<file path="config.mk">
export PLATFORM = ihp-sg13g2
export DESIGN_NAME = video_sync_norm
export DESIGN_NICKNAME = d
export VERILOG_FILES = /design/src/rtl/video_sync_norm.sv
export SDC_FILE = /design/constraint.sdc
export NUM_CORES = 1
export LEC_CHECK = 0
export ABC_AREA = 1
export BUFFER_PORTS_ARGS = -buffer_cell sg13g2_buf_4
export CAP_MARGIN = 10
export CORE_MARGIN = 20
export CORE_UTILIZATION = 42
export DETAILED_ROUTE_END_ITERATION = 8
export PLACE_DENSITY = 0.71
export RECOVER_POWER = 25
export SYNTH_ARGS = -nofsm -noshare
export SYNTH_HDL_FRONTEND = slang
export SYNTH_SLANG_ARGS = --single-unit
</file>
<file path="constraint.sdc">
create_clock -name clk_sys -period 1.9 [get_ports clk_sys]
set_clock_uncertainty 0.1 [all_clocks]
set_input_delay 0.38 -clock clk_sys [delete_from_list [all_inputs] [get_ports clk_sys]]
set_output_delay 0.38 -clock clk_sys [all_outputs]
set_load 0.01 [all_outputs]
</file>
<file path="src/rtl/video_sync_norm.sv">
// Normalises hsync/vsync of unknown polarity to active-low and blanks RGB while either sync is active.
// Optional composite sync output enabled by defining CSYNC_EN.
module video_sync_norm #(
  parameter int unsigned HCNT_W = 12,
  parameter int unsigned VCNT_W = 10
) (
  input  logic       clk_sys,
  input  logic       reset_n,
  input  logic       hs_in,
  input  logic       vs_in,
  input  logic [5:0] r_in,
  input  logic [5:0] g_in,
  input  logic [5:0] b_in,
  output logic       hs_out,
  output logic       vs_out,
  output logic [5:0] r_out,
  output logic [5:0] g_out,
  output logic [5:0] b_out,
  output logic       csync_out,
  output logic       hpol,
  output logic       vpol
);
  localparam int unsigned RGB_W = 18;
  localparam logic [HCNT_W-1:0] HMAX = '1;
  localparam logic [VCNT_W-1:0] VMAX = '1;

  logic             r_hs_d, r_vs_d, r_hs_dd, r_vs_dd, r_stg_vld;
  logic [RGB_W-1:0] r_rgb_d;
  logic [HCNT_W-1:0] r_hhi, r_hlo;
  logic [VCNT_W-1:0] r_vhi, r_vlo;
  logic             r_hseen, r_vseen, r_hpol, r_vpol;
  logic             r_hs_out, r_vs_out;
  logic [RGB_W-1:0] r_rgb_out;
  logic             w_hrise, w_vrise, w_hpol_nxt, w_vpol_nxt, w_hact, w_vact;

  assign w_hrise = r_hs_d & ~r_hs_dd;
  assign w_vrise = r_vs_d & ~r_vs_dd;

  // Stage 1 capture plus previous-value copies for edge detection
  always_ff @(posedge clk_sys or negedge reset_n) begin
    if (!reset_n) begin
      r_hs_d    <= 1'b0;
      r_vs_d    <= 1'b0;
      r_hs_dd   <= 1'b0;
      r_vs_dd   <= 1'b0;
      r_rgb_d   <= '0;
      r_stg_vld <= 1'b0;
    end else begin
      r_hs_d    <= hs_in;
      r_vs_d    <= vs_in;
      r_hs_dd   <= r_hs_d;
      r_vs_dd   <= r_vs_d;
      r_rgb_d   <= {r_in, g_in, b_in};
      r_stg_vld <= 1'b1;
    end
  end

  // Polarity decision; the first period after reset is partial and only arms the seen flag
  always_comb begin
    w_hpol_nxt = r_hpol;
    w_vpol_nxt = r_vpol;
    if (w_hrise && r_hseen) begin
      if (r_hhi < r_hlo)      w_hpol_nxt = 1'b1;
      else if (r_hhi > r_hlo) w_hpol_nxt = 1'b0;
    end
    if (w_vrise && r_vseen) begin
      if (r_vhi < r_vlo)      w_vpol_nxt = 1'b1;
      else if (r_vhi > r_vlo) w_vpol_nxt = 1'b0;
    end
  end

  assign w_hact = w_hpol_nxt ? r_hs_d : ~r_hs_d;
  assign w_vact = w_vpol_nxt ? r_vs_d : ~r_vs_d;

  // Saturating high/low time counters; horizontal per cycle, vertical per line
  always_ff @(posedge clk_sys or negedge reset_n) begin
    if (!reset_n) begin
      r_hhi   <= '0;
      r_hlo   <= '0;
      r_vhi   <= '0;
      r_vlo   <= '0;
      r_hseen <= 1'b0;
      r_vseen <= 1'b0;
      r_hpol  <= 1'b0;
      r_vpol  <= 1'b0;
    end else begin
      r_hpol <= w_hpol_nxt;
      r_vpol <= w_vpol_nxt;
      if (w_hrise) begin
        r_hhi   <= '0;
        r_hlo   <= '0;
        r_hseen <= 1'b1;
      end else if (r_hs_d) begin
        if (r_hhi != HMAX) r_hhi <= r_hhi + HCNT_W'(1);
      end else begin
        if (r_hlo != HMAX) r_hlo <= r_hlo + HCNT_W'(1);
      end
      // A coincident line edge still counts into the freshly cleared frame
      if (w_vrise) begin
        r_vhi   <= (w_hrise && r_vs_d) ? VCNT_W'(1) : '0;
        r_vlo   <= '0;
        r_vseen <= 1'b1;
      end else if (w_hrise) begin
        if (r_vs_d) begin
          if (r_vhi != VMAX) r_vhi <= r_vhi + VCNT_W'(1);
        end else begin
          if (r_vlo != VMAX) r_vlo <= r_vlo + VCNT_W'(1);
        end
      end
    end
  end

  // Stage 2 outputs, held at reset values until stage 1 holds real data
  always_ff @(posedge clk_sys or negedge reset_n) begin
    if (!reset_n) begin
      r_hs_out  <= 1'b1;
      r_vs_out  <= 1'b1;
      r_rgb_out <= '0;
    end else if (r_stg_vld) begin
      r_hs_out  <= ~w_hact;
      r_vs_out  <= ~w_vact;
      r_rgb_out <= (w_hact | w_vact) ? '0 : r_rgb_d;
    end
  end

`ifdef CSYNC_EN
  logic r_csync;
  always_ff @(posedge clk_sys or negedge reset_n) begin
    if (!reset_n)       r_csync <= 1'b1;
    else if (r_stg_vld) r_csync <= ~(w_hact ^ w_vact);
  end
  assign csync_out = r_csync;
`else
  assign csync_out = 1'b1;
`endif

  assign hs_out = r_hs_out;
  assign vs_out = r_vs_out;
  assign {r_out, g_out, b_out} = r_rgb_out;
  assign hpol = r_hpol;
  assign vpol = r_vpol;
endmodule

</file>
==> results of run 1 <==
## cell families after synthesis
| kind of cell | count (synthesis) | synth area share |
|---|---|---|
| simple gates | 319 | 0.317 |
| xor+xnor | 8 | 0.0142 |
| compound gates | 52 | 0.0592 |
| flops | 91 | 0.547 |
| other cells | 1 | 0.000890 |
| buf+inv | 74 | 0.0621 |
## where the power goes
group	switching, W	internal (W)
clock	0.000569	0.00127
sequential	0.0000793	0.00280
combinational	0.000289	0.000250
total	0.000937	0.00432
## timing repair
action / 4_1_cts / 5_1_grt
resized for setup: 0 / 4
hold endpoints to repair: 0 / 0
endpoints found under the setup margin: 0 / 16
## routing by layer
metal,part of all wire,up-vias
Metal4,0.019,0
Metal5,0,-
Metal1,-,1945
Metal3,0.42,46
Metal2,0.56,1578
## critical path, cell delays in order, from the launching register on
cell,delay (ns)
dfrbpq_1,0.24
nand3_1,0.16
nor2_2,0.12
nand2_2,0.07
nor2_2,0.09
nand2_2,0.08
nor3_2,0.14
nand2_2,0.08
nor2_2,0.09
a21oi_2,0.09
nor2_2,0.18
nand2_1,0.08
nand2_1,0.04
## metrics by stage
stage          std cells  hold WS (ns)
5_1_grt              629        0.0997
3_5_place_dp         607         0.162
2_1_floorplan        546        0.0922
3_3_place_gp         607         0.154
6_report             629         0.111
4_1_cts              629        0.0558
## placed cells by master, fill, tap and decap left out, drive strengths merged, types with 3 or more instances in the layout
cell,synthesis,layout
nand2b,4,4
nand4,7,7
dfrbpq,91,91
o21ai,13,13
inv,61,66
buf,13,72
nand2,160,160
dlygate4sd2,0,19
nor2b,27,27
nor2,75,75
nor3,30,30
a21oi,37,37
nor4,3,3
nand3,12,12
xnor2,7,7
## area by class of cell
cell class                      count  area [µm²]  share of cell area
Multi-Input combinational cell    379        3190               0.331
Clock inverter                      5        27.2             0.00283
Sequential cell                    91        4460               0.463
Clock buffer                       17         749              0.0779
Timing Repair Buffer               74         838              0.0872
Tie cell                            2        14.5             0.00151
Inverter                           61         345              0.0358
## flip-flops by register name, indices dropped and copies added (netlist names)
name       count
r_hs_dd        1
r_stg_vld      1
r_vs_d         1
r_vlo         10
r_vhi         10
r_hs_d         1
r_hseen        1
hpol           1
r_vs_dd        1
r_rgb_out     18
r_rgb_d       18
r_hlo         12
vpol           1
hs_out         1
vs_out         1
r_vseen        1
r_hhi         12
## path summary, 6_finish.rpt
path / depth (start not counted) / endpoint / startpoint
max: 12 / r_hlo[3]$_DFFE_PN0P_ / r_hlo[2]$_DFFE_PN0P_
min: 1 / r_vs_d$_DFF_PN0_ / vs_in
max reg2reg: 12 / r_hlo[3]$_DFFE_PN0P_ / r_hlo[2]$_DFFE_PN0P_
min reg2reg: 0 / r_vs_dd$_DFF_PN0_ / r_vs_d$_DFF_PN0_
max in group asynchronous: 3 / r_vlo[5]$_DFFE_PN0P_ / reset_n
min in group asynchronous: 2 / r_hseen$_DFFE_PN0P_ / reset_n
==> flow_metrics.env, run 1 <==
export IMPL_core_area_um2=18900
export IMPL_synthCells=545
export IMPL_layout_worst_path_cycle_share=0.899
export IMPL_cts_tree="done"
export IMPL_grt_use_metal3=0.0916
export IMPL_peakVddDrop_uv=7710
export IMPL_cts_root_buf="buf_8"
export IMPL_synth_ff_type="dfrbpq_1"
export IMPL_clock_path_buffers=2
export IMPL_cts_sinks=91
export IMPL_grt_pass1_vias=3564
export IMPL_synth_area_um2=8150
export IMPL_period_minus_slack_ns=1.71
export IMPL_utilization=0.510
export IMPL_grt_metal4_usage=0
export IMPL_hold_path_class="input port to flop"
export IMPL_wl_metal2_um=7480
export IMPL_fmax_ghz=0.585
export IMPL_via_per_inst=5.67
export IMPL_slew_violations=0
export IMPL_grt_pass1_wl_um=21700
export IMPL_fp_row_count=36
export IMPL_drv_fanout=1
export IMPL_path_max_fanout=8
export IMPL_ctsHoldBuffers=0
export IMPL_p_leak_nw=633
export IMPL_wl_metal4_um=247
export IMPL_start_kind="flop"
export IMPL_yosys_top_cells_count="nand2_1 (152), dfrbpq_1 (91), nor2_1 (66)"
export IMPL_antenna_cells=0
export IMPL_wl_metal3_um=5560
export IMPL_final_hold_viol_count=0
export IMPL_clkTransAtPathRegs_ns=0.03
export IMPL_clk_latency_ns=0.29
export IMPL_finalSetupTns_ns=0
export IMPL_ant_nets=0
export IMPL_synth_most_common_cell="nand2_1"
export IMPL_power_w=0.00525
export IMPL_worst_slack_ns=0.192
export IMPL_layout_drive_gt1_share=0.111
export IMPL_finalInstanceArea_um2=9620
export IMPL_routed_wl_um=13300
export IMPL_grt_most_used_layer="Metal2"
export IMPL_critical_path_class="flop to flop"
export IMPL_synth_top_cell_area_share=0.547
export IMPL_crit_required_ns=1.97
export IMPL_area_growth_pct=18.0
export IMPL_grt_use_metal2=0.149
export IMPL_powerDensity_nw_per_um2=546
export IMPL_numCtsBuffers=17
export IMPL_synth_seq_cells=91
export IMPL_synth_largest_area_cell="dfrbpq_1"
export IMPL_ys_seq_area_frac=0.547
export IMPL_fp_dieW_um=179
export IMPL_nWellTaps=0
export IMPL_dp_worst_setup_slack_ns=0.126
export IMPL_antenna_found_initial=0
export IMPL_tightestPinTransition_ns=0.263
export IMPL_yosysWarnings=1
export IMPL_post_cts_setup_buffers=0
export IMPL_dpl_cell_area_um2=8850
export IMPL_place_hpwl_um=10200
export IMPL_fin_nets=648
export IMPL_ios=45
export IMPL_gr_total_overflow=0
export IMPL_fillers=1081
export IMPL_drcViolationCount=0
export IMPL_dr_total_vias=3569
export IMPL_grt_max_degree=17
export IMPL_slew_headroom=0.895
export IMPL_cts_htree_levels=4
export IMPL_endpoint_kind="flop"
export IMPL_synth_area_top_cells="dfrbpq_1 (55%), nand2_1 (14%), nor2_1 (5.9%), a21oi_1 (4.0%), inv_1 (3.8%)"
export IMPL_wl_per_cell_um=21.1
export IMPL_die_y_um=179
export IMPL_drt_iter0_drc=148
export IMPL_reg2reg_slack_ns=0.19
export IMPL_violations="fanout limit"
export IMPL_cp_data_arrival_time_ns=1.78
export IMPL_gp_congestion=0.480
export IMPL_initial_core_util=0.432
export IMPL_finalSetupViolCount=0
export IMPL_ys_types=30
export IMPL_rsz0062_at_grt="no"
export IMPL_port_buffers=43
export IMPL_drv_cap=0
export IMPL_drtPass1Iterations=4
export IMPL_status="finished with violations"
export IMPL_dieArea_um2=32200
export IMPL_syn_avg_cell_area_um2=15.0
export IMPL_track_usage=0.0585
No activity file was read; power rests on OpenSTA's default activity.
==> inputs of run 2 (changes only) <==
- MAX_ROUTING_LAYER: unset -> Metal4
==> run 2 against run 1 <==
  * The flow still finishes with violations (fanout limit)
  * First-iteration DRC count fell by 15%
  * Clock power barely moved
  * Total power barely moved
  * Cell count did not move
  * Sequential cell count did not move
  * Register-to-register slack improved by 0.02 ns
  * Fmax rose by 1.2%
  * Die area did not move
  * Sequential power barely moved
  * Hold slack improved by 0.0061 ns
  * Clock-buffer cell count did not move
  * Cell area did not move
  * Critical path type unchanged
  * Critical endpoint unchanged
  * Highest routed layer unchanged
==> flow_metrics.env, run 2 (synthesized netlist as in run 1, its figures left out) <==
export IMPL_cp_data_arrival_time_ns=1.76
export IMPL_antenna_cells=0
export IMPL_endpoint_kind="flop"
export IMPL_critical_path_max_stage_delay_ns=0.24
export IMPL_tightestPinTransition_ns=0.268
export IMPL_drv_cap=0
export IMPL_ios=45
export IMPL_grt_max_degree=17
export IMPL_start_kind="flop"
export IMPL_crit_chain="nand3_1 > nor2_2 > nand2_2 > nor2_2 > nand2_2 > nor3_2 > nand2_2 > nor2_2 > nand2_1 > nand2_2 > nand2_2 > nand2_1 > nand2_1"
export IMPL_core_area_um2=18900
export IMPL_fp_row_count=36
export IMPL_finalSetupViolCount=0
export IMPL_crit_top_cell="nand2_2"
export IMPL_finalInstanceArea_um2=9620
export IMPL_final_hold_viol_count=0
export IMPL_hold_path_class="input port to flop"
export IMPL_final_common_cell="nand2_1"
export IMPL_area_growth_pct=18.0
export IMPL_clock_path_buffers=2
export IMPL_slew_headroom=0.893
export IMPL_gp_congestion=0.592
export IMPL_fp_dieW_um=179
export IMPL_layout_worst_path_cycle_share=0.889
export IMPL_reg_top3="r_rgb_d x18, r_rgb_out x18"
export IMPL_nWellTaps=0
export IMPL_grt_pass1_wl_um=21800
export IMPL_p_leak_nw=633
export IMPL_crit_required_ns=1.97
export IMPL_final_cell_mix="nand2_1 (151), dfrbpq_1 (91), nor2_1 (66), inv_1 (61), a21oi_1 (36)"
export IMPL_wl_metal2_um=7530
export IMPL_crit_buf_inv=0
export IMPL_powerDensity_nw_per_um2=547
export IMPL_drtPass1Iterations=4
export IMPL_dr_total_vias=3547
export IMPL_wl_metal3_um=5560
export IMPL_path_max_fanout=8
export IMPL_cts_sinks=91
export IMPL_numCtsBuffers=17
export IMPL_cts_root_buf="buf_8"
export IMPL_status="finished with violations"
export IMPL_holdWs_ns=0.117
export IMPL_antenna_found_initial=0
export IMPL_port_buffers=43
export IMPL_cp_top_family="simple AND/OR/NAND/NOR gates"
export IMPL_cts_htree_levels=4
export IMPL_initial_core_util=0.432
export IMPL_dpl_cell_area_um2=8850
export IMPL_dieArea_um2=32200
export IMPL_crit_slowest_cell="dfrbpq_1"
export IMPL_rsz0062_at_grt="no"
export IMPL_via_per_inst=5.64
export IMPL_wl_metal4_um=157
export IMPL_drv_fanout=1
export IMPL_drcViolationCount=0
export IMPL_post_cts_setup_buffers=0
export IMPL_fmax_ghz=0.592
export IMPL_cts_tree="done"
export IMPL_finalSetupTns_ns=0
export IMPL_final_cells=629
export IMPL_grt_pass1_vias=3581
export IMPL_die_y_um=179
export IMPL_fin_nets=648
export IMPL_slew_violations=0
export IMPL_layout_drive_gt1_share=0.111
export IMPL_routed_wl_um=13200
export IMPL_gr_total_overflow=0
export IMPL_period_minus_slack_ns=1.69
export IMPL_critical_path_class="flop to flop"
export IMPL_peakVddDrop_uv=7740
export IMPL_clk_latency_ns=0.29
export IMPL_power_w=0.00526
export IMPL_track_usage=0.0809
export IMPL_clkTransAtPathRegs_ns=0.03
export IMPL_violations="fanout limit"
export IMPL_drt_iter0_drc=126
export IMPL_ant_nets=0
export IMPL_wl_per_cell_um=21.1
export IMPL_dp_cells=607
export IMPL_place_hpwl_um=10200
[run 2: cell counts in the layout (fill, tap and decap cells not counted)]
Identical to the previous run, type by type.
[run 2: cell type report]
| type | count | area (µm²) |
|---|---|---|
| clock buffers | 17 | 749 |
| flip-flops and latches | 91 | 4460 |
| repair buffers | 74 | 838 |
| clock inverters | 5 | 27.2 |
| fillers | 1081 | 9260 |
| multi-input cells | 379 | 3190 |
| inverters | 61 | 345 |
| tie cells | 2 | 14.5 |
[run 2: where the power goes]
part | switching [W] | internal, W | total (W)
Combinational | 0.000291 | 0.000250 | 0.000540
Sequential | 0.0000798 | 0.00280 | 0.00288
Clock | 0.000570 | 0.00127 | 0.00184
Total | 0.000941 | 0.00432 | 0.00526
[run 2: what timing repair did]
item / CTS / global route
setup endpoints to repair: 0 / 16
hold buffers: 0 / 0
resized for setup: 0 / 4
endpoints found under the hold margin: 0 / 0
[run 2: per-stage QoR]
stage,setup WS [ns],utilization
floorplan,0.523,-
finish,0.211,0.510
global placement,0.167,0.469
detailed placement,0.126,0.469
global route,0.0288,0.510
CTS,0.0911,0.510
[run 2: final timing paths]
check | slack (ns) | start | depth (start not counted) | endpoint
min in group asynchronous | 0.38 | reset_n | 2 | r_hhi[11]$_DFFE_PN0P_
worst min register to register | 0.17 | r_vs_d$_DFF_PN0_ | 0 | r_vs_dd$_DFF_PN0_
worst min-delay path | 0.12 | vs_in | 1 | r_vs_d$_DFF_PN0_
worst max-delay path | 0.21 | r_hlo[2]$_DFFE_PN0P_ | 13 | r_hlo[3]$_DFFE_PN0P_
worst max register to register | 0.21 | r_hlo[2]$_DFFE_PN0P_ | 13 | r_hlo[3]$_DFFE_PN0P_
max in group asynchronous | 0.97 | reset_n | 3 | r_vhi[8]$_DFFE_PN0P_
[run 2: layer usage]
| layer | up-vias | share of wire | global-route usage |
|---|---|---|---|
| Metal1 | 1944 | - | - |
| Metal3 | 29 | 0.42 | 0.0924 |
| Metal2 | 1574 | 0.57 | 0.147 |
| Metal4 | 0 | 0.012 | 0 |
| Metal5 | - | 0 | - |
==> inputs of run 3 (changes only) <==
- BUFFER_PORTS_ARGS: -buffer_cell sg13g2_buf_4 -> -buffer_cell sg13g2_buf_2
- clock period: 1.9 -> 1.8 ns (I/O delays scaled with it)
==> run 3 against run 2 <==
  * The run still ends with fanout limit unresolved
  * Register-to-register slack got worse by 0.12 ns
  * Combinational power decreased by 3%
  * Hold slack got worse by 0.064 ns
  * Critical endpoint is now r_rgb_out[16]$_DFFE_PN0P_
==> flow_metrics.env, run 3 (synthesized netlist as in run 1, its figures left out) <==
export IMPL_status="finished with violations"
export IMPL_violations="fanout limit"
export IMPL_fp_dieW_um=179
export IMPL_final_hold_viol_count=0
export IMPL_die_y_um=179
export IMPL_slew_headroom=0.891
export IMPL_drv_cap=0
export IMPL_slew_violations=0
export IMPL_dieArea_um2=32200
export IMPL_antenna_found_initial=0
export IMPL_grt_metal4_usage=0
export IMPL_gp_congestion=0.594
export IMPL_nWellTaps=0
export IMPL_tightestPinTransition_ns=0.274
export IMPL_wl_per_cell_um=22.5
export IMPL_finalSetupViolCount=0
export IMPL_grt_use_metal3=0.0908
export IMPL_fin_nets=648
export IMPL_swShare=0.182
export IMPL_pwr_share_seq=0.552
export IMPL_drv_fanout=1
export IMPL_cts_sinks=91
export IMPL_timing_rr_start="r_hlo[11]$_DFFE_PN0P_"
export IMPL_cts_root_buf="buf_8"
export IMPL_clk_latency_ns=0.29
export IMPL_combPwrFrac=0.095
export IMPL_area_growth_pct=15.3
export IMPL_p_clk_frac=0.353
export IMPL_start_kind="flop"
export IMPL_powerDensity_nw_per_um2=586
export IMPL_grt_max_degree=17
export IMPL_crit_chain="nor2_1 > nor2_1 > nand3_1 > nor2b_1 > inv_1 > nor2_1 > nor2_1 > nand2_1 > nand2_1 > nand2_1 > nor2b_2 > buf_1 > nand2_1 > nand2_1"
export IMPL_period_minus_slack_ns=1.71
export IMPL_utilization=0.498
export IMPL_place_hpwl_um=10800
export IMPL_port_buffers=43
export IMPL_drt_iter0_drc=160
export IMPL_holdWs_ns=0.0527
export IMPL_endpoint_kind="flop"
export IMPL_grt_most_used_layer="Metal2"
export IMPL_antenna_cells=0
export IMPL_cts_tree="done"
export IMPL_clkTransAtPathRegs_ns=0.03
export IMPL_path_max_fanout=8
export IMPL_fillers=1076
export IMPL_track_usage=0.0845
export IMPL_final_common_cell="nand2_1"
export IMPL_clock_path_buffers=2
export IMPL_worst_slack_ns=0.0871
export IMPL_grt_use_metal2=0.161
export IMPL_drtPass1Iterations=4
export IMPL_fp_row_count=36
export IMPL_numCtsBuffers=17
export IMPL_crit_top_cell="nand2_1"
export IMPL_p_int_w=0.00450
export IMPL_crit_required_ns=1.88
export IMPL_critical_path_max_stage_delay_ns=0.27
export IMPL_netSwitchingPower_w=0.00100
export IMPL_reg_top3="r_rgb_d x18, r_rgb_out x18"
export IMPL_final_cell_mix="nand2_1 (151), dfrbpq_1 (91), nor2_1 (66), inv_1 (62), buf_2 (43)"
export IMPL_ctsHoldBuffers=0
export IMPL_p_leak_nw=647
export IMPL_dr_total_vias=3638
export IMPL_core_area_um2=18900
export IMPL_layout_drive_gt1_share=0.141
export IMPL_dp_worst_setup_slack_ns=0.116
export IMPL_grt_pass1_vias=3631
export IMPL_hold_start="r_in[4]"
export IMPL_grt_pass1_wl_um=22500
export IMPL_via_per_inst=5.78
export IMPL_ios=45
export IMPL_ant_nets=0
export IMPL_cts_htree_levels=4
export IMPL_layout_worst_path_cycle_share=0.952
export IMPL_crit_slowest_cell="dfrbpq_1"
export IMPL_routed_wl_um=14100
export IMPL_drcViolationCount=0
export IMPL_critical_path_class="flop to flop"
export IMPL_hold_path_class="input port to flop"
export IMPL_fmax_ghz=0.584
export IMPL_gr_total_overflow=0
export IMPL_cp_data_arrival_time_ns=1.79
export IMPL_startpoint="r_hlo[11]$_DFFE_PN0P_"
export IMPL_initial_core_util=0.432
export IMPL_finalSetupTns_ns=0
export IMPL_peakVddDrop_uv=16100
-- run 3: changes by cell type in the layout (fill, tap and decap cells not counted) --
cell | previous run | this run
buf_2 | 2 | 43
buf_4 | 22 | 0
dlygate4sd2_1 | 19 | 0
inv_1 | 61 | 62
inv_2 | 4 | 3
nor3_1 | 27 | 26
nor3_2 | 3 | 4
-- run 3: power groups by stage --
stage | sequential [W] | clock [W] | combinational [W]
finish | 0.00304 | 0.00194 | 0.000525
global route | 0.00305 | 0.00205 | 0.000590
CTS | 0.00304 | 0.00198 | 0.000530
detailed placement | 0.00306 | 0 | 0.000527
global placement | 0.00306 | 0 | 0.000514
floorplan | 0.00306 | 0 | 0.000320
-- run 3: through the flow --
step	cells	total power (W)	instance area (µm²)
4_1_cts	629	0.00554	9400
2_1_floorplan	546	0.00338	8160
5_1_grt	629	0.00569	9400
3_5_place_dp	607	0.00359	8620
3_3_place_gp	607	0.00357	8620
6_report	629	0.00551	9400
-- run 3: metal layers --
layer   vias to the layer above  wire, µm
Metal5                        -         0
Metal4                        0       331
Metal3                       59      5730
Metal2                     1635      8080
Metal1                     1944         -
-- run 3: final timing paths --
check / end / slack, ns / cells after the start
setup / recovery: r_rgb_out[16]$_DFFE_PN0P_ / 0.09 / 14
hold / removal: r_rgb_d[16]$_DFF_PN0_ / 0.05 / 1
setup reg to reg: r_rgb_out[16]$_DFFE_PN0P_ / 0.09 / 14
hold reg to reg: r_vs_dd$_DFF_PN0_ / 0.16 / 0
max in group asynchronous: r_hlo[11]$_DFFE_PN0P_ / 0.78 / 3
min in group asynchronous: r_rgb_d[0]$_DFF_PN0_ / 0.27 / 1
-- run 3: worst max-delay path: cells and delay by family (launching register included) --
kind                   cells  cell delay (ns)
buffers and inverters      2             0.24
flip-flops                 1             0.27
AND/OR/NAND/NOR           12             0.98
-- run 3: cell type report --
| class | count | area, µm² | share of cell area |
|---|---|---|---|
| clock inverter | 5 | 27.2 | 0.00290 |
| timing repair buffer | 74 | 615 | 0.0654 |
| sequential | 91 | 4460 | 0.474 |
| inverter | 61 | 343 | 0.0365 |
| tie | 2 | 14.5 | 0.00154 |
| clock buffer | 17 | 749 | 0.0797 |
| multi-input combinational | 379 | 3190 | 0.340 |
-- run 3: timing repair --
| action | 4_1_cts | 5_1_grt |
|---|---|---|
| setup buffers | 0 | 0 |
| gates resized for setup | 0 | 3 |
| setup endpoints to repair | 0 | 16 |
